### config.mk
export PLATFORM = ihp-sg13g2
export DESIGN_NAME = spi_master_mode0_flat
export DESIGN_NICKNAME = d
export VERILOG_FILES = /design/src/rtl/spi_pkg.sv /design/src/rtl/spi_master_mode0_if.sv /design/src/rtl/spi_clk_div.sv /design/src/rtl/spi_master_mode0.sv /design/src/flat_wrapper.sv
export SDC_FILE = /design/constraint.sdc
export NUM_CORES = 1
export LEC_CHECK = 0
export BUFFER_PORTS_ARGS = -buffer_cell sg13g2_buf_4
export CORE_MARGIN = 35
export CORE_UTILIZATION = 60
export CTS_CLUSTER_DIAMETER = 50
export DETAILED_ROUTE_END_ITERATION = 8
export GPL_TIMING_DRIVEN = 0
export PLACE_DENSITY = 0.86
export RECOVER_POWER = 25
export SYNTH_ARGS = -nofsm -noshare
export SYNTH_HDL_FRONTEND = slang
export SYNTH_SLANG_ARGS = --single-unit
### constraint.sdc
create_clock -name clk -period 2.3 [get_ports clk]
set_clock_uncertainty 0.15 [all_clocks]
set_input_delay 0.115 -clock clk [delete_from_list [all_inputs] [get_ports clk]]
set_output_delay 0.115 -clock clk [all_outputs]
set_load 0.03 [all_outputs]
### src/rtl/spi_pkg.sv
// Shared definitions for the mode-0 SPI master: FSM states, mode bits
// and the default frame width.
package spi_pkg;

  typedef enum logic [1:0] {
    ST_IDLE = 2'd0,
    ST_LEAD = 2'd1,
    ST_XFER = 2'd2,
    ST_GAP  = 2'd3
  } spi_state_e;

  // Mode 0: clock idles low, data sampled on the rising edge.
  localparam bit SPI_CPOL = 1'b0;
  localparam bit SPI_CPHA = 1'b0;

  localparam int SPI_DEF_DATA_W = 16;

endpackage

### src/rtl/spi_master_mode0_if.sv
// Local handshake plus SPI pins of the mode-0 master, bundled together.
// "master" is the view taken by the SPI master block itself; "slave" is
// the view of whatever drives it (local logic plus the SPI device).
interface spi_master_mode0_if #(
  parameter int DATA_W = 16
);
  logic              start;
  logic [DATA_W-1:0] tx_data;
  logic              ready;
  logic [DATA_W-1:0] rx_data;
  logic              done;
  logic              SCLK1;
  logic              MOSI1;
  logic              CS1;
  logic              MISO1;

  modport master (
    input  start, tx_data, MISO1,
    output ready, rx_data, done, SCLK1, MOSI1, CS1
  );

  modport slave (
    output start, tx_data, MISO1,
    input  ready, rx_data, done, SCLK1, MOSI1, CS1
  );
endinterface

### src/rtl/spi_clk_div.sv
// Half-period timer: emits a one-cycle tick every CLK_DIV cycles while
// enabled; the count restarts from zero whenever it is disabled, so the
// first tick lands exactly CLK_DIV cycles after enable rises.
module spi_clk_div #(
  parameter int CLK_DIV = 4
) (
  input  logic clk,
  input  logic rst,
  input  logic en,
  output logic tick
);
  localparam int CW = (CLK_DIV > 1) ? $clog2(CLK_DIV) : 1;
  localparam logic [CW-1:0] LAST = CW'(CLK_DIV - 1);

  logic [CW-1:0] cnt_q;

  // Count 0..CLK_DIV-1 while enabled, hold at zero otherwise.
  always_ff @(posedge clk or posedge rst) begin
    if (rst) begin
      cnt_q <= '0;
    end else if (!en || (cnt_q == LAST)) begin
      cnt_q <= '0;
    end else begin
      cnt_q <= cnt_q + CW'(1);
    end
  end

  assign tick = en && (cnt_q == LAST);
endmodule

### src/rtl/spi_master_mode0.sv
// SPI mode-0 master: full duplex, MSB first, DATA_W-bit frames, SCLK1
// derived from clk by a half-period tick. Every output is a register.
module spi_master_mode0
  import spi_pkg::*;
#(
  parameter int DATA_W  = SPI_DEF_DATA_W,
  parameter int CLK_DIV = 4
) (
  input  logic                clk,
  input  logic                rst,
  spi_master_mode0_if.master  bus
);
  localparam int BW = $clog2(DATA_W);
  localparam logic [BW-1:0] LAST_BIT = BW'(DATA_W - 1);

  spi_state_e        state_q;
  logic [BW-1:0]     bit_cnt_q;
  logic              tail_q;      // last falling edge done, one low half left
  logic [DATA_W-1:0] tx_sh_q;
  logic [DATA_W-1:0] rx_sh_q;
  logic [DATA_W-1:0] rx_data_q;
  logic              ready_q;
  logic              done_q;
  logic              sclk_q;
  logic              mosi_q;
  logic              cs_q;
  logic              tick;

  spi_clk_div #(
    .CLK_DIV (CLK_DIV)
  ) u_clk_div (
    .clk  (clk),
    .rst  (rst),
    .en   (state_q != ST_IDLE),
    .tick (tick)
  );

  // Frame sequencer: every tick is one SCLK1 half period; rises sample
  // MISO1, falls advance MOSI1. rx_data only changes on a completed frame.
  always_ff @(posedge clk or posedge rst) begin
    if (rst) begin
      state_q   <= ST_IDLE;
      bit_cnt_q <= '0;
      tail_q    <= 1'b0;
      tx_sh_q   <= '0;
      rx_sh_q   <= '0;
      rx_data_q <= '0;
      ready_q   <= 1'b1;
      done_q    <= 1'b0;
      sclk_q    <= SPI_CPOL;
      mosi_q    <= 1'b0;
      cs_q      <= 1'b1;
    end else begin
      done_q <= 1'b0;
      case (state_q)
        ST_IDLE: begin
          if (bus.start) begin
            state_q   <= ST_LEAD;
            ready_q   <= 1'b0;
            cs_q      <= 1'b0;
            sclk_q    <= SPI_CPOL;
            tx_sh_q   <= bus.tx_data;
            mosi_q    <= bus.tx_data[DATA_W-1];
            bit_cnt_q <= '0;
            tail_q    <= 1'b0;
          end
        end
        ST_LEAD: begin
          if (tick) begin
            sclk_q  <= ~SPI_CPOL;
            rx_sh_q <= {rx_sh_q[DATA_W-2:0], bus.MISO1};
            state_q <= ST_XFER;
          end
        end
        ST_XFER: begin
          if (tick) begin
            if (tail_q) begin
              cs_q      <= 1'b1;
              done_q    <= 1'b1;
              rx_data_q <= rx_sh_q;
              tail_q    <= 1'b0;
              state_q   <= ST_GAP;
            end else if (sclk_q != SPI_CPOL) begin
              sclk_q <= SPI_CPOL;
              if (bit_cnt_q == LAST_BIT) begin
                mosi_q <= 1'b0;
                tail_q <= 1'b1;
              end else begin
                bit_cnt_q <= bit_cnt_q + BW'(1);
                mosi_q    <= tx_sh_q[DATA_W-2];
                tx_sh_q   <= {tx_sh_q[DATA_W-2:0], 1'b0};
              end
            end else begin
              sclk_q  <= ~SPI_CPOL;
              rx_sh_q <= {rx_sh_q[DATA_W-2:0], bus.MISO1};
            end
          end
        end
        ST_GAP: begin
          if (tick) begin
            state_q <= ST_IDLE;
            ready_q <= 1'b1;
          end
        end
        default: state_q <= ST_IDLE;
      endcase
    end
  end

  assign bus.ready   = ready_q;
  assign bus.done    = done_q;
  assign bus.rx_data = rx_data_q;
  assign bus.SCLK1   = sclk_q;
  assign bus.MOSI1   = mosi_q;
  assign bus.CS1     = cs_q;
endmodule

### src/flat_wrapper.sv
// flat-port wrapper written by rule: the top's interface ports become plain ports
module spi_master_mode0_flat import spi_pkg::*;
#(
  parameter int DATA_W  = SPI_DEF_DATA_W,
  parameter int CLK_DIV = 4
)
  (clk, rst, bus_start, bus_tx_data, bus_MISO1, bus_ready, bus_rx_data, bus_done, bus_SCLK1, bus_MOSI1, bus_CS1);
  spi_master_mode0_if #(.DATA_W(DATA_W)) bus_i ();
  input  logic clk;
  input  logic rst;
  input wire logic [$bits(bus_i.start)-1:0] bus_start;
  input wire logic [$bits(bus_i.tx_data)-1:0] bus_tx_data;
  input wire logic [$bits(bus_i.MISO1)-1:0] bus_MISO1;
  output wire logic [$bits(bus_i.ready)-1:0] bus_ready;
  output wire logic [$bits(bus_i.rx_data)-1:0] bus_rx_data;
  output wire logic [$bits(bus_i.done)-1:0] bus_done;
  output wire logic [$bits(bus_i.SCLK1)-1:0] bus_SCLK1;
  output wire logic [$bits(bus_i.MOSI1)-1:0] bus_MOSI1;
  output wire logic [$bits(bus_i.CS1)-1:0] bus_CS1;
  assign bus_i.start = bus_start;
  assign bus_i.tx_data = bus_tx_data;
  assign bus_i.MISO1 = bus_MISO1;
  assign bus_ready = bus_i.ready;
  assign bus_rx_data = bus_i.rx_data;
  assign bus_done = bus_i.done;
  assign bus_SCLK1 = bus_i.SCLK1;
  assign bus_MOSI1 = bus_i.MOSI1;
  assign bus_CS1 = bus_i.CS1;
  spi_master_mode0 #(.DATA_W(DATA_W), .CLK_DIV(CLK_DIV)) u_core (.clk(clk), .rst(rst), .bus(bus_i));
endmodule
### ihp-sg13g2_excerpts/config.mk
# From ihp-sg13g2/config.mk (excerpt)
# A value set with ?= is a default, which the design's own settings replace.
export DONT_USE_CELLS += \
sg13g2_lgcp_1 \
sg13g2_sighold \
sg13g2_slgcp_1 \
sg13g2_dfrbp_2
export CORE_MARGIN ?= 17.5
export PLACE_DENSITY ?= 0.65
export MIN_ROUTING_LAYER    ?= Metal2
export MAX_ROUTING_LAYER    ?= Metal5
### ihp-sg13g2_excerpts/tech.lef
# From ihp-sg13g2/lef/sg13g2_tech.lef (excerpt)
LAYER Metal1
  TYPE ROUTING ;
  DIRECTION HORIZONTAL ;
  PITCH 0.42 ;
  WIDTH 0.16 ;
END Metal1
LAYER Metal2
  TYPE ROUTING ;
  DIRECTION VERTICAL ;
  PITCH 0.48 ;
  WIDTH 0.20 ;
END Metal2
LAYER Metal3
  TYPE ROUTING ;
  DIRECTION HORIZONTAL ;
  PITCH 0.42 ;
  WIDTH 0.20 ;
END Metal3
LAYER Metal4
  TYPE ROUTING ;
  DIRECTION VERTICAL ;
  PITCH 0.48 ;
  WIDTH 0.20 ;
END Metal4
LAYER Metal5
  TYPE ROUTING ;
  DIRECTION HORIZONTAL ;
  PITCH 0.42 ;
  WIDTH 0.20 ;
END Metal5
# From ihp-sg13g2/lef/sg13g2_stdcell.lef (excerpt)
SITE CoreSite
  CLASS CORE ;
  SIZE 0.48 BY 3.78 ;
END CoreSite
### ihp-sg13g2_excerpts/setRC.tcl
# From ihp-sg13g2/setRC.tcl (excerpt)
# Resistance in kohm and capacitance in pF, per um of wire. Final timing uses extracted values instead.
set_layer_rc -layer Metal2 -resistance 2.53519E-03 -capacitance 1.69121E-04
set_layer_rc -layer Metal3 -resistance 1.54329E-03 -capacitance 1.82832E-04
set_layer_rc -layer Metal4 -resistance 6.31424E-04 -capacitance 1.66454E-04
set_layer_rc -layer Metal5 -resistance 6.84051E-04 -capacitance 8.57431E-05
set_wire_rc -signal -resistance 2.07259E-03 -capacitance 1.73072E-04
set_wire_rc -clock -resistance 2.48603E-03 -capacitance 1.44812E-04
### ihp-sg13g2_excerpts/cells.lib
/* Parts of the Liberty data used for synthesis and timing (excerpt, values as in the source).
   Cells: for some kinds of gate, the type with the most total area after synthesis. It also covers
   part of the worst setup path after layout. Some of that path's arcs have their delay table, with
   only the index points near the path's slews and loads. Where several tables fit an arc's edges,
   the slowest sets its delay; tables that set no delay on this path are left out. Other cells,
   attributes and tables are omitted. */
/* ihp-sg13g2/lib/sg13g2_stdcell_typ_1p20V_25C.lib */
library (sg13g2_stdcell_typ_1p20V_25C) {
  delay_model : table_lookup;
  capacitive_load_unit (1,pf);
  leakage_power_unit : "1pW";
  time_unit : "1ns";
  voltage_unit : "1V";
  nom_temperature : 25;
  nom_voltage : 1.2;
  operating_conditions (sg13g2_stdcell_typ_1p20V_25C) {
    process : 1;
    temperature : 25;
    voltage : 1.2;
  }
  lu_table_template (TIMING_DELAY_7x7ds1) {
    variable_1 : input_net_transition;
    variable_2 : total_output_net_capacitance;
  }
  cell (sg13g2_a22oi_1) {
    area : 10.8486;
    cell_leakage_power : 138.865;
    pin (Y) {
      direction : "output";
      function : "!((A1*A2)+(B1*B2))";
    }
    pin (A1) {
      direction : "input";
      capacitance : 0.00310361;
    }
    pin (A2) {
      direction : "input";
      capacitance : 0.00309569;
    }
    pin (B1) {
      direction : "input";
      capacitance : 0.00303787;
    }
    pin (B2) {
      direction : "input";
      capacitance : 0.00301539;
    }
  }
  cell (sg13g2_buf_1) {
    area : 7.2576;
    pin (X) {
      direction : "output";
      function : "A";
      timing () {
        related_pin : "A";
        timing_sense : positive_unate;
        timing_type : combinational;
        cell_rise (TIMING_DELAY_7x7ds1) {
          index_1 ("0.0186, 0.0966, 0.174");
          index_2 ("0.001, 0.0234, 0.039");
          values ( \
            "0.0497009, 0.115315, 0.158891", \
            "0.0829743, 0.149228, 0.192875", \
            "0.103788, 0.170779, 0.214343" \
          );
        }
        cell_fall (TIMING_DELAY_7x7ds1) {
          index_1 ("0.0186, 0.0966");
          index_2 ("0.039, 0.0648");
          values ( \
            "0.142774, 0.200168", \
            "0.177085, 0.234525" \
          );
        }
      }
    }
    pin (A) {
      direction : "input";
      capacitance : 0.00226339;
    }
  }
  cell (sg13g2_buf_4) {
    area : 14.5152;
    cell_leakage_power : 337.354;
    pin (X) {
      direction : "output";
      function : "A";
    }
    pin (A) {
      direction : "input";
      capacitance : 0.00370215;
    }
  }
  cell (sg13g2_dfrbpq_1) {
    area : 48.9888;
    cell_leakage_power : 510.516;
    pin (Q) {
      direction : "output";
      function : "IQ";
      timing () {
        related_pin : "CLK";
        timing_sense : non_unate;
        timing_type : rising_edge;
        cell_rise (TIMING_DELAY_7x7ds1) {
          index_1 ("0.0186, 0.0966");
          index_2 ("0.001, 0.0234");
          values ( \
            "0.156312, 0.221556", \
            "0.193883, 0.259702" \
          );
        }
      }
    }
    pin (CLK) {
      direction : "input";
      capacitance : 0.00276968;
    }
    pin (D) {
      direction : "input";
      capacitance : 0.00141962;
    }
    pin (RESET_B) {
      direction : "input";
      capacitance : 0.00508666;
    }
    ff (IQ,IQN) {
      clear : "RESET_B'";
      clocked_on : "CLK";
      next_state : "D";
    }
  }
  cell (sg13g2_mux2_1) {
    area : 18.144;
    cell_leakage_power : 246.339;
    pin (X) {
      direction : "output";
      function : "(!S*A0)+(S*A1)";
      timing () {
        related_pin : "S";
        timing_sense : negative_unate;
        timing_type : combinational;
        when : "(A0 * !A1)";
        cell_rise (TIMING_DELAY_7x7ds1) {
          index_1 ("0.0966, 0.174");
          index_2 ("0.001, 0.0234, 0.039");
          values ( \
            "0.148863, 0.218209, 0.261906", \
            "0.169573, 0.238893, 0.282511" \
          );
        }
      }
    }
    pin (A0) {
      direction : "input";
      capacitance : 0.00278055;
    }
    pin (A1) {
      direction : "input";
      capacitance : 0.00288461;
    }
    pin (S) {
      direction : "input";
      capacitance : 0.00505031;
    }
  }
  cell (sg13g2_nand3_1) {
    area : 9.072;
    pin (Y) {
      direction : "output";
      function : "!(A*B*C)";
      timing () {
        related_pin : "C";
        timing_sense : negative_unate;
        timing_type : combinational;
        cell_fall (TIMING_DELAY_7x7ds1) {
          index_1 ("0.0186, 0.0966, 0.174");
          index_2 ("0.001, 0.0234");
          values ( \
            "0.0571511, 0.192513", \
            "0.0828929, 0.223763", \
            "0.099889, 0.250183" \
          );
        }
      }
    }
    pin (A) {
      direction : "input";
      capacitance : 0.00287977;
    }
    pin (B) {
      direction : "input";
      capacitance : 0.00300949;
    }
    pin (C) {
      direction : "input";
      capacitance : 0.00297917;
    }
  }
  cell (sg13g2_nor2b_2) {
    area : 12.7008;
    pin (Y) {
      direction : "output";
      function : "!(A+!B_N)";
      timing () {
        related_pin : "B_N";
        timing_sense : positive_unate;
        timing_type : combinational;
        cell_rise (TIMING_DELAY_7x7ds1) {
          index_1 ("0.0966, 0.174, 0.3294");
          index_2 ("0.001, 0.0468");
          values ( \
            "0.116584, 0.252127", \
            "0.14183, 0.278166", \
            "0.178896, 0.316831" \
          );
        }
      }
    }
    pin (A) {
      direction : "input";
      capacitance : 0.00567165;
    }
    pin (B_N) {
      direction : "input";
      capacitance : 0.00268047;
    }
  }
  cell (sg13g2_o21ai_1) {
    area : 9.072;
    cell_leakage_power : 126.64;
    pin (Y) {
      direction : "output";
      function : "!((A1+A2)*B1)";
    }
    pin (A1) {
      direction : "input";
      capacitance : 0.00337155;
    }
    pin (A2) {
      direction : "input";
      capacitance : 0.0033406;
    }
    pin (B1) {
      direction : "input";
      capacitance : 0.00320963;
    }
  }
}
# After elaboration in Yosys (flattened, before gate mapping)
# Cells that the tools add are included.
[classes] addsub=2 eq_ne=14 mux=48 n_reduce_logical=18
[ops] op="two-way mux 15 bit" count=5
[ops] op="two-way mux 16 bit" count=4
[ops] op="one-hot mux 16 bit (2 select lines)" count=1
[ops] op="one-hot mux 15 bit (2 select lines)" count=1
[ops] op="two-way mux 4 bit" count=5
[ops] op="AND reduction 5 bit" count=4
[ops] op="two-way mux 1 bit" count=19
[ops] op="two-way mux 2 bit" count=6
[ops] op="inequality test 2 x 1 -> 1 bit, second input constant" count=5
[ops] op="AND reduction 3 bit" count=3
[ops] op="inequality test 2 bit, second input constant" count=4
[ops] op="one-hot mux 1 bit (2 select lines)" count=4
[ops] op="one-hot mux 2 bit (4 select lines)" count=1
[ops] op="one-hot mux 4 bit (2 select lines)" count=1
[ops] op="nonzero test 2 bit" count=4
[ops] op="== test 2 bit, second input constant" count=3
[ops] op="AND reduction 6 bit" count=1
[ops] op="adder 4 x 1 -> 4 bit, second input constant" count=1
[ops] op="== test 4 bit, second input constant" count=1
[ops] op="AND reduction 4 bit" count=1
[ops] op="one-hot mux 1 bit (3 select lines)" count=1
[ops] op="nonzero test 3 bit" count=1
[ops] op="adder 2 x 1 -> 2 bit, second input constant" count=1
[ops] op="== test 2 x 1 -> 1 bit, second input constant" count=1
[ops] op="other kinds (4)" count=4
[totals] ff_bits=61 input_bits=20

# Depth between registers and ports, before layout
[logic_depth] ltp_word=6 mapped_depth=7 mapped_depth_nobuf=4

# Modules after synthesis
# From an unflattened synthesis, not the netlist that was laid out.
[hier_totals] hier_cells=202 hier_area_um2=4915.1
[by_module_without_submodules] mod="spi_master_mode0" instances=1 cells_per_inst=195 area_each_um2=4766.4 seq_area_each_um2=2890.3
[by_module_without_submodules] mod="spi_clk_div" instances=1 cells_per_inst=7 area_each_um2=148.8 seq_area_each_um2=98.0

# Worst setup path before layout
# No wires, ideal clock.
[synth_timing] path_type="reg-to-reg" startpoint="register u_core.sclk_q (netlist: u_core.bus.SCLK1)" endpoint="register u_core.tx_sh_q[10]" setup_time_ns=0.127 arrival_time_ns=0.937 slack_ns=1.085 stages_incl_launch_ff=7 path_buffers=2 cell_sequence="dfrbpq_1 nor2b_2 and3_1 buf_4 buf_8 a22oi_1 o21ai_1"
[synth_between] elab_chain_len=2
[synth_lines] element="from (decl)" line_no="spi_master_mode0.sv:24" text="logic sclk_q;"
[synth_lines] element="from (signal assigned)" line_no="spi_master_mode0.sv:70" text="sclk_q <= ~SPI_CPOL;"
[synth_lines] element="from (signal assigned)" line_no="spi_master_mode0.sv:94" text="sclk_q <= ~SPI_CPOL;"
[synth_lines] element="inequality test 2 x 1 -> 1 bit (no source line)"
[synth_lines] element="AND reduction 6 bit (no source line)"
[synth_lines] element="to (signal assigned)" line_no="spi_master_mode0.sv:62" text="tx_sh_q <= bus.tx_data;"
[synth_lines] element="to (signal assigned)" line_no="spi_master_mode0.sv:91" text="tx_sh_q <= {tx_sh_q[DATA_W-2:0], 1'b0};"
[synth_lines] element="to (decl)" line_no="spi_master_mode0.sv:19" text="logic [DATA_W-1:0] tx_sh_q;"
# No other way between the ends.
# A chain may end at the register's enable or synchronous reset.

# Final worst setup path
[layout_timing] startpoint="register u_core.state_q[1]" endpoint="register u_core.rx_data_q[9] (netlist: u_core.bus.rx_data[9])"
[layout_between] elab_chain_len=3 word_cells_on_any_way=4 cone_classes="eq/ne (1); reduce/logical (3)"
[layout_lines] element="from (decl)" line_no="spi_master_mode0.sv:16" text="spi_state_e state_q;"
[layout_lines] element="from (signal assigned)" line_no="spi_master_mode0.sv:42" text="state_q <= ST_IDLE;"
[layout_lines] element="from (signal assigned)" line_no="spi_master_mode0.sv:58" text="state_q <= ST_LEAD;"
[layout_lines] element="from (signal assigned)" line_no="spi_master_mode0.sv:72" text="state_q <= ST_XFER;"
[layout_lines] element="nonzero test 2 bit" line_no="spi_master_mode0.sv:34" text=".en (state_q != ST_IDLE),"
[layout_lines] element="logical AND 1 bit" line_no="spi_clk_div.sv:28" text="assign tick = en && (cnt_q == LAST);"
[layout_lines] element="AND reduction 3 bit (no source line) *"
[layout_lines] element="to (signal assigned)" line_no="spi_master_mode0.sv:80" text="rx_data_q <= rx_sh_q;"
[layout_lines] element="to (decl)" line_no="spi_master_mode0.sv:21" text="logic [DATA_W-1:0] rx_data_q;"
# Every way passes the cells marked *; elsewhere a longest branch is shown, timed or not.

# The excerpt's cells in the synthesized netlist
[synth_cell_usage] lib_cell="dfrbpq_1" count=61 total_area_um2=2988.3
[synth_cell_usage] lib_cell="mux2_1" count=33 total_area_um2=598.8
[synth_cell_usage] lib_cell="o21ai_1" count=36 total_area_um2=326.6
[synth_cell_usage] lib_cell="a22oi_1" count=15 total_area_um2=162.7
[synth_cell_usage] lib_cell="buf_4" count=6 total_area_um2=87.1
[synth_cell_usage] lib_cell="nand3_1" count=7 total_area_um2=63.5
[synth_cell_usage] lib_cell="nor2b_2" count=2 total_area_um2=25.4
[synth_cell_usage] lib_cell="buf_1" count=1 total_area_um2=7.3
[synth_cell_usage] lib_cell="types not in the excerpt (18)" count=58 total_area_um2=578.8
[synth_cell_usage] lib_cell="total" count=219 total_area_um2=4838.4

# Slew, load and delay along the final worst setup path
# Loads are pin plus wire capacitance. Wire resistance can move a delay away from a plain table lookup.
[layout_path_start] path_type="reg-to-reg" launch_clk_at_ns=0.3250
[layout_path_arcs] lib_cell="dfrbpq_1" pins="CLK->Q" edges="rise->rise" wire_delay_in_ns=0.0000 in_slew_ns=0.0312 output_load_pF=0.0110 arc_delay_ns=0.1915 t_out_ns=0.5166
[layout_path_arcs] lib_cell="buf_8" pins="A->X" edges="rise->rise" wire_delay_in_ns=0.0001 in_slew_ns=0.0539 output_load_pF=0.0145 arc_delay_ns=0.0783 t_out_ns=0.5949
[layout_path_arcs] lib_cell="buf_1" pins="A->X" edges="rise->rise" wire_delay_in_ns=0.0002 in_slew_ns=0.0223 output_load_pF=0.0378 arc_delay_ns=0.1570 t_out_ns=0.7521
[layout_path_arcs] lib_cell="nor2b_2" pins="B_N->Y" edges="rise->rise" wire_delay_in_ns=0.0003 in_slew_ns=0.1593 output_load_pF=0.0341 arc_delay_ns=0.2351 t_out_ns=0.9875
[layout_path_arcs] lib_cell="nand3_1" pins="C->Y" edges="rise->fall" wire_delay_in_ns=0.0008 in_slew_ns=0.1638 output_load_pF=0.0043 arc_delay_ns=0.1195 t_out_ns=1.1078
[layout_path_arcs] lib_cell="buf_4" pins="A->X" edges="fall->fall" wire_delay_in_ns=0.0000 in_slew_ns=0.0836 output_load_pF=0.0146 arc_delay_ns=0.1031 t_out_ns=1.2108
[layout_path_arcs] lib_cell="buf_1" pins="A->X" edges="fall->fall" wire_delay_in_ns=0.0001 in_slew_ns=0.0278 output_load_pF=0.0585 arc_delay_ns=0.1891 t_out_ns=1.4001
[layout_path_arcs] lib_cell="buf_8" pins="A->X" edges="fall->fall" wire_delay_in_ns=0.0012 in_slew_ns=0.1850 output_load_pF=0.0182 arc_delay_ns=0.1338 t_out_ns=1.5351
[layout_path_arcs] lib_cell="buf_1" pins="A->X" edges="fall->fall" wire_delay_in_ns=0.0001 in_slew_ns=0.0291 output_load_pF=0.0455 arc_delay_ns=0.1616 t_out_ns=1.6968
[layout_path_arcs] lib_cell="mux2_1" pins="S->X" edges="fall->rise" wire_delay_in_ns=0.0007 in_slew_ns=0.1454 output_load_pF=0.0033 arc_delay_ns=0.1691 t_out_ns=1.8665
[layout_capture] arrival_time_ns=1.8666 required_ns=2.3629 slack_ns=0.4964

==> results.cfg <==
[outcome]
status = finished with violations
violations = max-fanout violations

[cts]
cts_resized = 0
cts_root_buffer = buf_4
postCtsSetupBuffers = 0
cts_made_buffers = 17
insertion_delay_ps = 330
clk_path_buf_depth = 2
clk_pin_slew_ps = 30
cts_tree = built
hold_buffers = 19
cts_sinks = 61
cts-htree-levels = 4

[finish]
final_area_um2 = 6283
final_core_util_pct = 80.52
synthToLayoutAreaGrowth_pct = 29.85
layout_common_cells = dfrbpq_1, buf_4, o21ai_1
antennaDiodeCount = 0
drive_gt1_share_pct = 23.58
fin_nets = 337
final_common_cell = dfrbpq_1

[global_routing]
antenna_found_initial = 0
grtUsageTotal_pct = 4.982
grt_max_degree = 17
grt-ovfl-total = 0
grt_first_pass_wirelength_um = 14230
grt_pass1_vias = 2081

[setup_path]
critPathLaunchType = flop
critical_path.max_fanout = 8
arrival_ps = 1870
crit_start = u_core.state_q[1]
required_ps = 2360
r2r-start = u_core.state_q[1]
worst-setup-path-type = flop to flop
worstSetupEndpointType = flop

[synth]
yosysSeqAreaShare_pct = 61.76
netlist.area_leader.share_pct = 61.76
synth.distinct_cells = 26
syn_inst = 219
syn-num-nets = 239
synth_area_leaders = dfrbpq_1, mux2_1, o21ai_1
synth.ff_latch_count = 61
synth_area_per_cell_um2 = 22.10
yosys_warnings = 1
yosys.area.top_type = dfrbpq_1
syn_area_um2 = 4839

[drt]
wl_um = 8935
wl_metal3_um = 3978
via_per_inst = 6.258
top_layer = Metal5
drc_errors = 0
wl_metal4_um = 123
first_pass_iters = 4
ant_nets = 0
num_vias = 1990
wire_per_inst_um = 28.10
drt-initial-drc-count = 122
wl_metal2_um = 4813

[hold_path]
hold_path.startpoint = u_core.tx_sh_q[6]
hold_class = flop to flop

[timing]
setup_violations = 0
hold_viol = 0
layout_setup_ws_ps = 496.4
rsz0062_at_grt = false
report.final.slew_viol_count = 0
holdWs_ps = 142.2
fin_crit_sh_pct = 78.42
tightestPinTransition_ps = 252.7
clock.fmax_mhz = 554.4
setup_tns_ps = 0
period_minus_slack_ps = 1804
drv_fanout = 1
maxSlewHeadroom_pct = 89.92

[floorplan]
row_count = 23
nWellTaps = 0
die_area_um2 = 25540
ios = 41
die_y_um = 159.8
core_area_um2 = 7804
start_util_pct = 62.01
die_x_um = 159.8

[pwr]
pwr-share-seq_pct = 55.6
switching_power_uw = 781.9
p_comb_share_pct = 21.2
switching_share_pct = 22.39
p_clk_share_pct = 23.2
cellLeakagePower_uw = 0.1577
vdd_drop_max_v = 0.003860
p_per_area_nw_per_um2 = 555.8
p_int_uw = 2710

[placed_design]
io_buffers = 40
dpl_cell_area_um2 = 5565
dp_slack_ps = 481.7
gp_congestion = 0.5088
place_hpwl_um = 6802

[run]
maxCapViolations = 0
## synthesized netlist by cell type (all sizes together)
master / n
mux2: 33
nand3: 7
a21oi: 9
and3: 1
nor2: 5
and2: 3
dfrbpq: 61
nand4: 2
or2: 1
inv: 6
nor2b: 3
nand2: 7
xnor2: 2
a22oi: 15
buf: 15
nand2b: 5
a21o: 5
nor3: 3
o21ai: 36
## power groups by stage
stage                     sequential (uW)  combinational (uW)  clock, uW
final                                1940                 740        811
after global routing                 1960                 812        874
after CTS                            1940                 738        826
after floorplan                      1940                 495          0
after global placement               1950                 662          0
after detailed placement             1960                 711          0
## registers in the layout, summed over array words and instances (netlist names)
register	flops
u_core.bit_cnt_q	4
u_core.bus.CS1	1
u_core.bus.MOSI1	1
u_core.bus.SCLK1	1
u_core.bus.done	1
u_core.bus.ready	1
u_core.bus.rx_data	16
u_core.rx_sh_q	16
u_core.state_q	2
u_core.tail_q	1
u_core.tx_sh_q	15
u_core.u_clk_div.cnt_q	2
## layer usage
metal | global-route usage (%) | up-vias
Metal1 | - | 1034
Metal2 | 12.42 | 918
Metal3 | 7.960 | 36
Metal4 | 0 | 2
Metal5 | 0 | -
## worst max-delay path: stages (launching register included)
cell and delay (ps):
dfrbpq_1 190, buf_8 80, buf_1 160, nor2b_2 240
nand3_1 120, buf_4 100, buf_1 190, buf_8 130
buf_1 160, mux2_1 170
## kinds of logic after synthesis
kind of cell	after synthesis	synth area share, %
muxes	33	12.37
and+or+nand+nor	37	7.012
DFF	61	61.76
buffers and inverters	21	5.025
AOI/OAI and AO/OA	65	13.23
xor gates and xnor gates	2	0.6000
## path summary, 6_finish.rpt
| check | end | slack [ps] | cells after the start |
|---|---|---|---|
| worst min register to register | u_core.tx_sh_q[6] | 140 | 2 |
| worst min-delay path | u_core.tx_sh_q[6] | 140 | 2 |
| worst max-delay path | u_core.bus.rx_data[9] | 500 | 9 |
| min in group asynchronous | u_core.rx_sh_q[15] | 170 | 3 |
| worst max register to register | u_core.bus.rx_data[9] | 500 | 9 |
| max in group asynchronous | u_core.bit_cnt_q[0] | 1410 | 4 |
## through the flow
step                total power, uW  std cells
floorplan                      2436        219
global placement               2608        259
detailed placement             2668        279
CTS                            3507        318
global route                   3647        318
finish                         3492        318
## cell type report
type / count / area, um^2
flip-flops and latches: 61 / 2988
multi-input cells: 137 / 1608
fillers: 269 / 1520
repair buffers: 79 / 1036
clock buffers: 17 / 391.9
plain buffers: 15 / 210.5
inverters: 6 / 32.66
clock inverters: 3 / 16.33
No activity file was read; power rests on OpenSTA's default activity.
